--- src/rtl/multi_arbiter.sv ---
// rtl/multi_arbiter.sv - N-port memory arbiter with PMP check and optional access timeout
//
// Purpose:
//   Arbitrates NPORTS requesters onto one memory port. A grant is issued only
//   from IDLE, either by fixed priority (RR=0) or round-robin (RR=1). The
//   granted request is checked by an external combinational PMP; a denied
//   access is answered with an error and never reaches memory.
//
// Optional feature macro:
//   ARBITER_TIMEOUT_EN - abort a BUSY access after TIMEOUT cycles without
//                        memory_ready and answer it with an error.
//
// Ports:
//   clk           clock, rising edge
//   rst           synchronous, active-low reset
//   req_in[i]     per-port request (valid, instr, mode, addr, wdata, wstrb)
//   req_out[i]    per-port response (ready, error, rdata)
//   pmp_in        request presented to the PMP checker
//   pmp_out       PMP verdict, mem_error=1 denies the access
//   memory_valid  memory request strobe
//   memory_instr  instruction fetch flag
//   memory_addr   memory address
//   memory_wdata  memory write data
//   memory_wstrb  memory byte write strobes
//   memory_rdata  memory read data
//   memory_ready  memory completion

package multi_arbiter_pkg;

  typedef struct packed {
    logic        mem_valid;
    logic        mem_instr;
    logic [1:0]  mem_mode;
    logic [31:0] mem_addr;
    logic [31:0] mem_wdata;
    logic [3:0]  mem_wstrb;
  } mem_in_type;

  typedef struct packed {
    logic        mem_ready;
    logic        mem_error;
    logic [31:0] mem_rdata;
  } mem_out_type;

  typedef mem_in_type pmp_in_type;

  typedef struct packed {
    logic mem_error;
  } pmp_out_type;

endpackage

module multi_arbiter
  import multi_arbiter_pkg::*;
#(
  parameter int NPORTS  = 2,
  parameter int RR      = 1,
  parameter int TIMEOUT = 1024
) (
  input  logic        clk,
  input  logic        rst,
  input  mem_in_type  req_in [NPORTS],
  output mem_out_type req_out [NPORTS],
  output pmp_in_type  pmp_in,
  input  pmp_out_type pmp_out,
  output logic        memory_valid,
  output logic        memory_instr,
  output logic [31:0] memory_addr,
  output logic [31:0] memory_wdata,
  output logic [3:0]  memory_wstrb,
  input  logic [31:0] memory_rdata,
  input  logic        memory_ready
);

  localparam int GW = (NPORTS > 1) ? $clog2(NPORTS) : 1;

  if (NPORTS < 2 || NPORTS > 8 || TIMEOUT < 2) begin : g_bad_params
    $error("multi_arbiter: NPORTS must be 2..8 and TIMEOUT at least 2");
  end

  typedef enum logic [1:0] {
    IDLE = 2'd0,
    BUSY = 2'd1,
    ERR  = 2'd2
  } state_t;

  state_t     state, state_nxt;
  logic [GW-1:0] g, g_nxt;
  logic [GW-1:0] last, last_nxt;
  mem_in_type lat, lat_nxt;

  logic          sel_found;
  logic [GW-1:0] sel_idx;
  logic [GW-1:0] cand_idx;
  int            cand;

`ifdef ARBITER_TIMEOUT_EN
  localparam int TW = $clog2(TIMEOUT) + 1;
  logic [TW-1:0] tmo_cnt;
  logic          tmo_hit;

  assign tmo_hit = (tmo_cnt == TW'(TIMEOUT - 1));

  // Counts BUSY cycles without memory_ready; zero whenever not in BUSY so it
  // starts from zero on every entry to BUSY.
  always_ff @(posedge clk) begin
    if (!rst || state != BUSY) begin
      tmo_cnt <= '0;
    end else if (!memory_ready) begin
      tmo_cnt <= tmo_cnt + TW'(1);
    end
  end
`endif

  // Request selection. Round-robin starts the search just after the last
  // granted port; fixed priority always starts at port 0. While reset is held
  // nothing is selected, so outputs stay quiet until reset is released.
  always_comb begin
    sel_found = 1'b0;
    sel_idx   = '0;
    cand      = 0;
    cand_idx  = '0;
    if (rst) begin
      for (int k = 0; k < NPORTS; k++) begin
        if (RR != 0) begin
          cand = (int'(last) + 1 + k) % NPORTS;
        end else begin
          cand = k;
        end
        cand_idx = GW'(cand);
        if (!sel_found && req_in[cand_idx].mem_valid) begin
          sel_found = 1'b1;
          sel_idx   = cand_idx;
        end
      end
    end
  end

  always_comb begin
    state_nxt    = state;
    g_nxt        = g;
    last_nxt     = last;
    lat_nxt      = lat;
    pmp_in       = '0;
    memory_valid = 1'b0;
    memory_instr = 1'b0;
    memory_addr  = '0;
    memory_wdata = '0;
    memory_wstrb = '0;
    for (int k = 0; k < NPORTS; k++) begin
      req_out[k] = '0;
    end

    case (state)
      IDLE: begin
        if (sel_found) begin
          pmp_in   = req_in[sel_idx];
          g_nxt    = sel_idx;
          last_nxt = sel_idx;
          lat_nxt  = req_in[sel_idx];
          if (pmp_out.mem_error) begin
            state_nxt = ERR;
          end else begin
            // Memory sees the request in the grant cycle itself, straight
            // from the requester rather than from the latch.
            memory_valid = 1'b1;
            memory_instr = req_in[sel_idx].mem_instr;
            memory_addr  = req_in[sel_idx].mem_addr;
            memory_wdata = req_in[sel_idx].mem_wdata;
            memory_wstrb = req_in[sel_idx].mem_wstrb;
            state_nxt    = BUSY;
          end
        end
      end

      BUSY: begin
        pmp_in       = lat;
        memory_valid = 1'b1;
        memory_instr = lat.mem_instr;
        memory_addr  = lat.mem_addr;
        memory_wdata = lat.mem_wdata;
        memory_wstrb = lat.mem_wstrb;
        if (memory_ready) begin
          req_out[g].mem_ready = 1'b1;
          req_out[g].mem_rdata = memory_rdata;
          state_nxt            = IDLE;
        end
`ifdef ARBITER_TIMEOUT_EN
        else if (tmo_hit) begin
          state_nxt = ERR;
        end
`endif
      end

      ERR: begin
        req_out[g].mem_ready = 1'b1;
        req_out[g].mem_error = 1'b1;
        state_nxt            = IDLE;
      end

      default: begin
        state_nxt = IDLE;
      end
    endcase
  end

  // last resets to the top port so that port 0 is the first round-robin winner.
  always_ff @(posedge clk) begin
    if (!rst) begin
      state <= IDLE;
      g     <= '0;
      last  <= GW'(NPORTS - 1);
      lat   <= '0;
    end else begin
      state <= state_nxt;
      g     <= g_nxt;
      last  <= last_nxt;
      lat   <= lat_nxt;
    end
  end

endmodule

--- config.mk ---
export PLATFORM = ihp-sg13g2
export DESIGN_NAME = multi_arbiter
export DESIGN_NICKNAME = d
export VERILOG_FILES = /design/src/rtl/multi_arbiter.sv
export SDC_FILE = /design/constraint.sdc
export NUM_CORES = 1
export LEC_CHECK = 0
export ABC_CLOCK_PERIOD_IN_PS = 2900
export BUFFER_PORTS_ARGS = -buffer_cell sg13g2_buf_2
export CORE_ASPECT_RATIO = 0.6
export CORE_MARGIN = 22
export CORE_UTILIZATION = 51
export CTS_CLUSTER_SIZE = 7
export DETAILED_ROUTE_END_ITERATION = 16
export GPL_ROUTABILITY_DRIVEN = 0
export PLACE_DENSITY = 0.95
export SLEW_MARGIN = 30
export SYNTH_ARGS = -nofsm -noshare
export SYNTH_HDL_FRONTEND = slang
export SYNTH_SLANG_ARGS = --single-unit
--- constraint.sdc ---
create_clock -name clk -period 2.9 [get_ports clk]
set_clock_uncertainty 0.15 [all_clocks]
set_input_delay 0.145 -clock clk [delete_from_list [all_inputs] [get_ports clk]]
set_output_delay 0.145 -clock clk [all_outputs]
set_load 0.02 [all_outputs]
==> results of run 1 <==
[area by class of cell]
| type | instances | area (µm²) | area share, % |
|---|---|---|---|
| clock inverter | 4 | 21.8 | 0.137 |
| tie | 76 | 552 | 3.48 |
| timing repair buffer | 517 | 4800 | 30.3 |
| inverter | 144 | 784 | 4.95 |
| multi-input combinational | 517 | 5220 | 32.9 |
| clock buffer | 17 | 749 | 4.73 |
| sequential | 76 | 3720 | 23.5 |
[registers in the layout (all words and copies together), names as in the netlist]
signal and flops:
lat 72, last 1, g 1, state 2
[metal layers]
layer | routed length [µm] | part of all wire [%]
Metal4 | 1490 | 4.0
Metal3 | 16500 | 44
Metal5 | 71 | 0.19
Metal2 | 19600 | 52
[timing repair]
| action | 4_1_cts | 5_1_grt |
|---|---|---|
| gates resized for setup | 0 | 0 |
| hold buffers | 37 | 0 |
| endpoints found under the hold margin | 23 | 0 |
| setup endpoints to repair | 0 | 0 |
[where the power goes]
group	switching, mW	internal [mW]
Sequential	0.0327	1.53
Clock	0.343	0.828
Combinational	0.392	0.292
[path summary, 6_finish.rpt]
kind | endpoint | slack (ns)
hold / removal | lat[68]$_SDFFE_PN0P_ | 0.02
setup / recovery | pmp_in[32] | 0.51
setup reg to reg | lat[31]$_SDFFE_PN0P_ | 0.79
hold reg to reg | lat[71]$_SDFFE_PN0P_ | 0.17
[logic make-up after synthesis]
logic type | count (synthesis) | synth area share (%)
AO/OA/AOI/OAI | 291 | 24.4
buffers and inverters | 207 | 17.6
AND/OR/NAND/NOR | 155 | 11.8
flip-flops | 76 | 34.3
multiplexers | 71 | 11.9
other | 1 | 0.0668
[Yosys cell counts (all sizes together)]
cell,count
or3,1
nor2,6
o21ai,212
tiehi,1
nor2b,1
nand2b,5
nor3,1
and2,64
a21oi,77
a21o,2
dfrbpq,76
inv,144
mux2,71
nand2,77
buf,63
[metrics by stage]
step           power [mW]  setup slack (ns)  hold slack, ns  instance area, µm²
3_5_place_dp         2.20             0.855           0.153               14500
3_3_place_gp         2.18             0.935           0.154               14500
5_1_grt              3.52             0.324         0.00117               15800
2_1_floorplan        1.98              1.72          0.0824               11400
4_1_cts              3.41             0.458         0.00144               15800
6_report             3.42             0.506          0.0163               15800
[layout by cell type (no fill, tap or decap)]
cell type / synthesis / routed
a21o_1: 2 / 2
nand2b_1: 4 / 4
buf_8: 34 / 1
buf_16: 1 / 16
or3_1: 1 / 1
dfrbpq_1: 76 / 76
and2_1: 64 / 64
a21oi_1: 77 / 77
dlygate4sd3_1: 0 / 37
nor2_1: 4 / 4
buf_1: 15 / 89
nand2_2: 1 / 1
mux2_1: 71 / 71
buf_2: 4 / 391
tiehi: 1 / 76
nor2_2: 2 / 2
nand2_1: 76 / 76
inv_1: 144 / 148
nor2b_2: 1 / 1
o21ai_1: 212 / 212
nor3_2: 1 / 1
nand2b_2: 1 / 1
[worst reg2reg max path, stage delays in order (launching register included)]
cell and delay [ns]:
dfrbpq_1 0.19, a21oi_1 0.37, buf_1 0.30, buf_1 0.26
mux2_1 0.24, dlygate4sd3_1 0.39, a21oi_1 0.09
==> flow_metrics.py, run 1 <==
metrics = {
    "worst_hold_path": {
        "min_delay_path_depth": 4,
        "timing.hold.worst.start": "req_in[68]",
        "hp-class": "in -> reg",
    },
    "timing": {
        "worst_max_slew_margin_expressed_relative_to_the_limit_pct": 81.4,
        "timing.final.setup_violations": 0,
        "fin_tns_setup_ns": 0,
        "fanout_violations": 1,
        "period_needed_ns": 2.39,
        "period_share_pct": 82.5,
        "max_freq_mhz": 418,
        "worst_pin_slew_ns": 0.467,
        "report.final.hold_viol_count": 0,
        "rsz0062_at_grt": "false",
        "drv_slew": 0,
    },
    "floorplan": {
        "floorplan.die.width_um": 232,
        "dieArea_mm2": 0.0365,
        "n_tap_cell": 0,
        "die_h_um": 157,
        "ioPinCount": 390,
        "fp-row-count": 29,
        "fp.coreArea_mm2": 0.0206,
        "initial_utilization_pct": 52.6,
    },
    "finish": {
        "share_of_final_layout_standard_cells_stronger_than_drive_strength_1_pct": 30.6,
        "area_growth_syn_to_fin_pct": 45.9,
        "nFillCells": 888,
        "insertedDiodeCount": 0,
        "finalCoreUtilization_pct": 76.8,
        "final_net_count": 1529,
        "finalNonFillerCells": 1351,
    },
    "routing": {
        "drtAntennaViolNets": 0,
        "via_per_inst": 5.52,
        "wire_per_inst_um": 27.9,
        "drt-initial-drc-count": 527,
        "route.detailed.drc": 0,
        "route.final.wire_length_um": 37700,
        "detailedRoute.firstPassIterationCount": 4,
        "detailroute.via_count": 7461,
    },
    "grt": {
        "grt_util_metal4_pct": 0.573,
        "pin_count_of_the_biggest_net_entering_global_routing": 17,
        "first_global_vias": 7348,
        "antenna_found_initial": 0,
        "globalRoute.busiestLayer": "Metal2",
        "grt_use_total_pct": 13.2,
        "grt_pass1_wl_um": 54400,
        "globalRoute.totalOverflow": 0,
        "grt_use_metal2_pct": 33.0,
        "grt_util_metal3_pct": 20.8,
    },
    "clock_tree": {
        "clock_tree.root_cell": "buf_8",
        "tritoncts.num_buffers": 17,
        "clk_transition_reported_paths_ns": 0.03,
        "cts.htree.levels": 4,
        "clock_path_buffers": 2,
        "post-cts-setup-buffer-count": 0,
        "tritoncts_clock_tree": "built",
        "cts.sinks": 76,
        "worst_skew_pair.late_latency_ns": 0.29,
    },
    "synthesis": {
        "netlist.top_cell.by_area": "dfrbpq_1",
        "synth_largest_type_area_fraction_pct": 34.3,
        "synth_cell_types": 22,
        "seq_area_frac_synth_pct": 34.3,
        "postSynthRegisterBits": 76,
        "post_synth_main_area_contributors": "dfrbpq_1 (34%), o21ai_1 (18%), mux2_1 (12%)",
        "mappedNetlistArea_mm2": 0.0109,
        "synth.yosys.warnings": 1,
        "postSynthAreaPerCell_um2": 13.6,
        "postSynthCellCount": 801,
    },
    "place": {
        "placed_cells_incl_taps": 1293,
        "count_of_input_and_output_buffers": 389,
        "dp_hpwl_um": 30900,
    },
    "power": {
        "power_leakage_nw": 440,
        "vdd_ir_drop_max_mv": 12.9,
        "p_per_area_mw_per_mm2": 216,
    },
    "worst_setup_path": {
        "path_class": "in -> out",
        "timing.critical_path.slowest_cell_delay_ns": 0.37,
        "reg2regPathDepth": 6,
        "critical_path.reg2reg.startpoint": "last$_SDFFE_PN1P_",
        "category_of_the_worst_setup_path_launch_point": "input port",
        "worstPathRequired_ns": 2.61,
        "crit_path_max_fanout": 8,
        "worst_path_arrival_ns": 2.10,
        "critPathBufInv": 5,
        "path_depth": 9,
        "worstSetupEndpointType": "output pin",
        "worst_path_dominant_cell_family": "buffers and inverters",
        "path_cells": "dlygate4sd3_1 -> buf_2 -> nand2_1 -> a21oi_1 -> buf_1 -> buf_1 -> mux2_1 -> o21ai_1 -> buf_2",
        "crit_path_start": "rst",
        "critPathSlowestCell": "a21oi_1",
    },
    "run_status": {
        "run_status": "finished, violations left",
        "violations_in_the_final_reports": "fanout limit",
    },
    "job": {
        "max_cap_violations": 0,
    },
}
Note: power is estimated with default switching activity, not from simulation.
==> run 2: changes to the inputs <==
- ABC_CLOCK_PERIOD_IN_PS: 2900 -> 2100
- CORE_UTILIZATION: 51 -> 43
- PLACE_DENSITY: 0.95 -> 0.92
- clock period: 2.9 -> 2.1 ns (I/O delays scaled with it)
==> run 2 against run 1 <==
The flow still finishes with violations (fanout limit). Register-to-register slack got worse by 0.48 ns. Non-clock buffer count increased by 111. Global-route usage about the same. Clock-buffer cell count unchanged. Clock power increased by 38%. Largest cell class is now buffers. Largest power group unchanged.
==> flow_metrics.py, run 2 (synthesized netlist as in run 1, its figures left out) <==
metrics = {
    "run_status": {
        "violations_in_the_final_reports": "fanout limit",
        "run_status": "finished, violations left",
    },
    "worst_setup_path": {
        "path_cells": "dlygate4sd3_1 -> buf_2 -> nand2_1 -> a21oi_1 -> buf_2 -> buf_1 -> mux2_1 -> o21ai_1 -> buf_2",
        "worstSetupEndpointType": "output pin",
        "worst_path_arrival_ns": 1.74,
        "worstPathRequired_ns": 1.85,
        "crit_path_max_fanout": 7,
        "critPathSlowestCell": "dlygate4sd3_1",
        "path_class": "in -> out",
        "setup_slack_of_the_worst_register_to_register_path_ns": 0.31,
        "timing.critical_path.slowest_cell_delay_ns": 0.35,
        "category_of_the_worst_setup_path_launch_point": "input port",
        "cp_common_cell": "buf_2",
    },
    "floorplan": {
        "die_h_um": 167,
        "fp-row-count": 32,
        "dieArea_mm2": 0.0416,
        "fp.coreArea_mm2": 0.0248,
        "initial_utilization_pct": 43.8,
        "ioPinCount": 390,
        "n_tap_cell": 0,
        "floorplan.die.width_um": 249,
    },
    "clock_tree": {
        "cts.htree.levels": 4,
        "tritoncts.num_buffers": 17,
        "worst_skew_pair.late_latency_ns": 0.29,
        "clk_transition_reported_paths_ns": 0.03,
        "post-cts-setup-buffer-count": 0,
        "tritoncts_clock_tree": "built",
        "clock_path_buffers": 2,
        "cts.sinks": 76,
        "clock_tree.root_cell": "buf_8",
    },
    "job": {
        "max_cap_violations": 0,
    },
    "finish": {
        "insertedDiodeCount": 0,
        "final_net_count": 1640,
        "final_area_mm2": 0.0176,
        "finalCoreUtilization_pct": 71.0,
        "area_growth_syn_to_fin_pct": 62.0,
        "largest_reg_flops": 72,
        "largest_register": "lat",
        "final_cell_mix": "buf_2 (396), o21ai_1 (212), inv_1 (148), dlygate4sd3_1 (139), buf_1 (92)",
        "finalNonFillerCells": 1462,
        "share_of_final_layout_standard_cells_stronger_than_drive_strength_1_pct": 28.7,
        "largest_registers": "lat x72, state x2",
        "mostFrequentLayoutCell": "buf_2",
    },
    "grt": {
        "first_global_vias": 8005,
        "grt_use_total_pct": 13.2,
        "grt_pass1_wl_um": 61900,
        "globalRoute.totalOverflow": 0,
        "antenna_found_initial": 0,
        "pin_count_of_the_biggest_net_entering_global_routing": 17,
    },
    "timing": {
        "worst_pin_slew_ns": 0.192,
        "drv_slew": 0,
        "worst_max_slew_margin_expressed_relative_to_the_limit_pct": 92.4,
        "period_share_pct": 95.2,
        "report.final.hold_viol_count": 0,
        "period_needed_ns": 2.00,
        "hold-worst-slack_ns": 0.0228,
        "timing.final.setup_violations": 0,
        "rsz0062_at_grt": "true",
        "max_freq_mhz": 500,
        "fanout_violations": 1,
    },
    "routing": {
        "detailroute.via_count": 8217,
        "drtAntennaViolNets": 0,
        "route.detailed.drc": 0,
        "route.final.wire_length_um": 42900,
        "wirelength_metal2_um": 21700,
        "metal4_wirelength_um": 3300,
        "wire_per_inst_um": 29.3,
        "detailedRoute.firstPassIterationCount": 4,
        "via_per_inst": 5.62,
        "routed_length_on_metal3_um": 17800,
        "route.top_layer_used": "Metal5",
        "drt-initial-drc-count": 718,
    },
    "place": {
        "dp_hpwl_um": 31300,
        "placed_cell_area_mm2": 0.0145,
        "count_of_input_and_output_buffers": 389,
        "placed_cells_incl_taps": 1302,
    },
    "worst_hold_path": {
        "hp-class": "in -> reg",
    },
    "power": {
        "vdd_ir_drop_max_mv": 8.79,
        "power_leakage_nw": 622,
        "total_power_mw": 4.90,
        "p_per_area_mw_per_mm2": 278,
    },
}
==> run 2: cell types whose count changed in the layout (fill, tap and decap cells not counted) <==
| cell | before | now |
|---|---|---|
| buf_4 | 0 | 1 |
| buf_2 | 391 | 396 |
| dlygate4sd3_1 | 37 | 139 |
| buf_1 | 89 | 92 |
==> run 2: area by class of cell <==
cell class | count | area (µm²)
Multi-Input combinational cell | 517 | 5220
Timing Repair Buffer | 628 | 6540
Fill cell | 1116 | 7200
Tie cell | 76 | 552
Clock buffer | 17 | 749
Sequential cell | 76 | 3720
Clock inverter | 4 | 21.8
Inverter | 144 | 784
==> run 2: path summary, 6_finish.rpt <==
| check | start | end | cells after the start |
|---|---|---|---|
| worst min-delay path | req_in[63] | lat[63]$_SDFFE_PN0P_ | 4 |
| worst max-delay path | rst | pmp_in[47] | 9 |
| worst max register to register | state[0]$_SDFFE_PN0P_ | lat[55]$_SDFFE_PN0P_ | 8 |
| worst min register to register | last$_SDFFE_PN1P_ | last$_SDFFE_PN1P_ | 2 |
==> run 2: power breakdown <==
group          switching [mW]  internal (mW)
Combinational           0.577          0.536
Sequential             0.0493           2.11
Clock                   0.479           1.14
Total                    1.11           3.79
==> run 2: per-stage QoR <==
| step | worst slack, ns | setup TNS, ns |
|---|---|---|
| after floorplan | 0.960 | 0 |
| after CTS | 0.0853 | 0 |
| final | 0.101 | 0 |
| after global placement | 0.525 | 0 |
| after detailed placement | 0.454 | 0 |
| after global routing | -0.00790 | -0.00826 |
==> run 2: critical path: cells and delay by family <==
family	cells	cell delay, ns
buf+inv	5	1.00
compound gates	2	0.32
mux	1	0.26
simple gates	1	0.07
==> run 2: timing repair <==
action,CTS,global route
setup endpoints to repair,0,41
hold buffers,139,0
resized for setup,0,6
endpoints found under the hold margin,70,0
==> run 2: per-layer routing <==
layer / GRT usage [%] / vias up
Metal5: 0.116 / -
Metal3: 19.4 / 487
Metal4: 1.47 / 6
Metal1: - / 3891
Metal2: 33.4 / 3833
==> run 3: changes to the inputs <==
- REMOVE_ABC_BUFFERS: not set -> 1
==> run 3 against run 2 <==
The run still ends with fanout limit unresolved. Clock power about the same. Cell count decreased by 0.62%. First-iteration DRC count shrank 15%. Combinational power about the same. Worst hold slack got worse by 0.0097 ns. Via count shrank 2.3%. Critical path depth decreased by 2. Critical path type is now reg -> out.
==> flow_metrics.py, run 3 (synthesized netlist as in run 1, its figures left out) <==
metrics = {
    "clock_tree": {
        "clock_path_buffers": 2,
        "tritoncts_clock_tree": "built",
        "cts.htree.levels": 4,
        "clock_tree.root_cell": "buf_8",
        "clk_transition_reported_paths_ns": 0.03,
        "worst_skew_pair.late_latency_ns": 0.29,
        "post-cts-setup-buffer-count": 0,
        "cts.sinks": 76,
        "tritoncts.num_buffers": 17,
    },
    "power": {
        "power_frac_clock_pct": 33.1,
        "vdd_ir_drop_max_mv": 3.52,
        "cell_internal_pwr_mw": 3.79,
        "power.combinational.fraction_pct": 22.6,
        "power_leakage_nw": 628,
        "sequentialPowerShare_pct": 44.2,
        "power_switching_mw": 1.10,
        "p_per_area_mw_per_mm2": 279,
        "sw_frac_of_total_pct": 22.4,
    },
    "floorplan": {
        "dieArea_mm2": 0.0416,
        "fp-row-count": 32,
        "initial_utilization_pct": 43.8,
        "n_tap_cell": 0,
        "ioPinCount": 390,
        "floorplan.die.width_um": 249,
        "fp.coreArea_mm2": 0.0248,
        "die_h_um": 167,
    },
    "worst_setup_path": {
        "worst_r2r_endpoint": "lat[27]$_SDFFE_PN0P_",
        "path_class": "reg -> out",
        "crit_path_max_fanout": 7,
        "cp_common_cell": "buf_1",
        "category_of_the_worst_setup_path_launch_point": "flip-flop",
        "reg2regPathDepth": 6,
        "path_cells": "nor2b_2 -> buf_1 -> buf_1 -> buf_1 -> nand2_1 -> o21ai_1 -> buf_2",
        "critPathBufInv": 4,
        "worstPathRequired_ns": 1.85,
        "critical_path.reg2reg.startpoint": "last$_SDFFE_PN1P_",
        "timing.critical_path.slowest_cell_delay_ns": 0.27,
        "worst_path_arrival_ns": 1.71,
        "critPathSlowestCell": "buf_1",
        "setup_slack_of_the_worst_register_to_register_path_ns": 0.17,
        "worstSetupEndpointType": "output pin",
        "worst_path_dominant_cell_family": "buffers and inverters",
    },
    "grt": {
        "pin_count_of_the_biggest_net_entering_global_routing": 17,
        "globalRoute.totalOverflow": 0,
        "grt_pass1_wl_um": 60200,
        "antenna_found_initial": 0,
        "grt_use_total_pct": 12.8,
        "first_global_vias": 7755,
    },
    "finish": {
        "largest_register": "lat",
        "final_area_mm2": 0.0175,
        "final_cell_mix": "buf_2 (395), o21ai_1 (212), inv_1 (148), dlygate4sd3_1 (132), buf_1 (87)",
        "finalCoreUtilization_pct": 70.7,
        "mostFrequentLayoutCell": "buf_2",
        "share_of_final_layout_standard_cells_stronger_than_drive_strength_1_pct": 29.2,
        "insertedDiodeCount": 0,
        "area_growth_syn_to_fin_pct": 61.5,
        "final_net_count": 1631,
        "largest_reg_flops": 72,
        "finalNonFillerCells": 1453,
        "largest_registers": "lat x72, state x2",
    },
    "worst_hold_path": {
        "hold_path_end": "lat[30]$_SDFFE_PN0P_",
        "hp-class": "in -> reg",
        "min_delay_path_depth": 4,
        "timing.hold.worst.start": "req_in[102]",
    },
    "timing": {
        "fanout_violations": 1,
        "timing.final.setup_violations": 0,
        "hold-worst-slack_ns": 0.0131,
        "max_freq_mhz": 509,
        "drv_slew": 0,
        "worst_pin_slew_ns": 0.246,
        "worst_max_slew_margin_expressed_relative_to_the_limit_pct": 90.2,
        "fin_tns_setup_ns": 0,
        "period_needed_ns": 1.96,
        "report.final.hold_viol_count": 0,
        "period_share_pct": 93.5,
        "rsz0062_at_grt": "false",
    },
    "routing": {
        "wire_per_inst_um": 28.8,
        "wirelength_metal2_um": 21600,
        "detailedRoute.firstPassIterationCount": 5,
        "detailroute.via_count": 8026,
        "via_per_inst": 5.52,
        "route.final.wire_length_um": 41900,
        "route.detailed.drc": 0,
        "routed_length_on_metal3_um": 17400,
        "drtAntennaViolNets": 0,
        "drt-initial-drc-count": 613,
        "metal4_wirelength_um": 2850,
        "route.top_layer_used": "Metal5",
    },
    "place": {
        "placed_cells_incl_taps": 1300,
        "dp_hpwl_um": 31000,
        "count_of_input_and_output_buffers": 389,
        "placed_cell_area_mm2": 0.0146,
    },
    "run_status": {
        "violations_in_the_final_reports": "fanout limit",
        "run_status": "finished, violations left",
    },
    "job": {
        "max_cap_violations": 0,
    },
}
==> run 3: worst register-to-register path, stage by stage (launching register included) <==
cell and delay [ns]:
dfrbpq_1 0.20, a21oi_2 0.18, buf_1 0.17, mux2_1 0.21, dlygate4sd3_1 0.41, a21oi_1 0.11
dlygate4sd3_1 0.39
==> run 3: stage by stage <==
step | total power, mW | worst slack [ns]
floorplan | 2.66 | -2.73
global placement | 3.02 | 0.473
detailed placement | 3.06 | 0.395
CTS | 4.87 | 0.144
global route | 5.04 | 0.0197
finish | 4.89 | 0.136
==> run 3: cell type report <==
class	instances	area [µm²]
Clock inverter	4	21.8
Sequential cell	76	3720
Timing Repair Buffer	619	6480
Clock buffer	17	749
Inverter	144	784
Tie cell	76	552
Fill cell	1108	7260
Multi-Input combinational cell	517	5230
==> run 3: what timing repair did <==
action,CTS,global route
resized for setup,0,1
hold buffers,132,0
endpoints found under the hold margin,66,0
endpoints found under the setup margin,0,1
==> run 3: worst max path at each step <==
| stage | start | end | slack (ns) | cells past startpoint |
|---|---|---|---|---|
| floorplan | state[0]$_SDFFE_PN0P_ | memory_addr[30] | -2.73 | 4 |
| CTS | last$_SDFFE_PN1P_ | lat[27]$_SDFFE_PN0P_ | 0.14 | 6 |
| detailed placement | rst | memory_addr[22] | 0.40 | 9 |
| finish | state[0]$_SDFFE_PN0P_ | pmp_in[45] | 0.14 | 7 |
| global placement | rst | memory_addr[21] | 0.47 | 8 |
| global route | state[0]$_SDFFE_PN0P_ | pmp_in[45] | 0.02 | 7 |
==> run 3: power groups by stage <==
stage	Clock (mW)	Sequential, mW	Combinational [mW]
final	1.62	2.16	1.11
after global routing	1.69	2.17	1.18
after CTS	1.64	2.16	1.07
after detailed placement	0	2.17	0.881
after global placement	0	2.17	0.854
after floorplan	0	2.16	0.506
==> run 3: per-layer routing <==
| layer | GRT usage (%) | vias to the layer above |
|---|---|---|
| Metal1 | - | 3881 |
| Metal2 | 33.2 | 3705 |
| Metal3 | 19.0 | 435 |
| Metal4 | 0.893 | 5 |
| Metal5 | 0 | - |
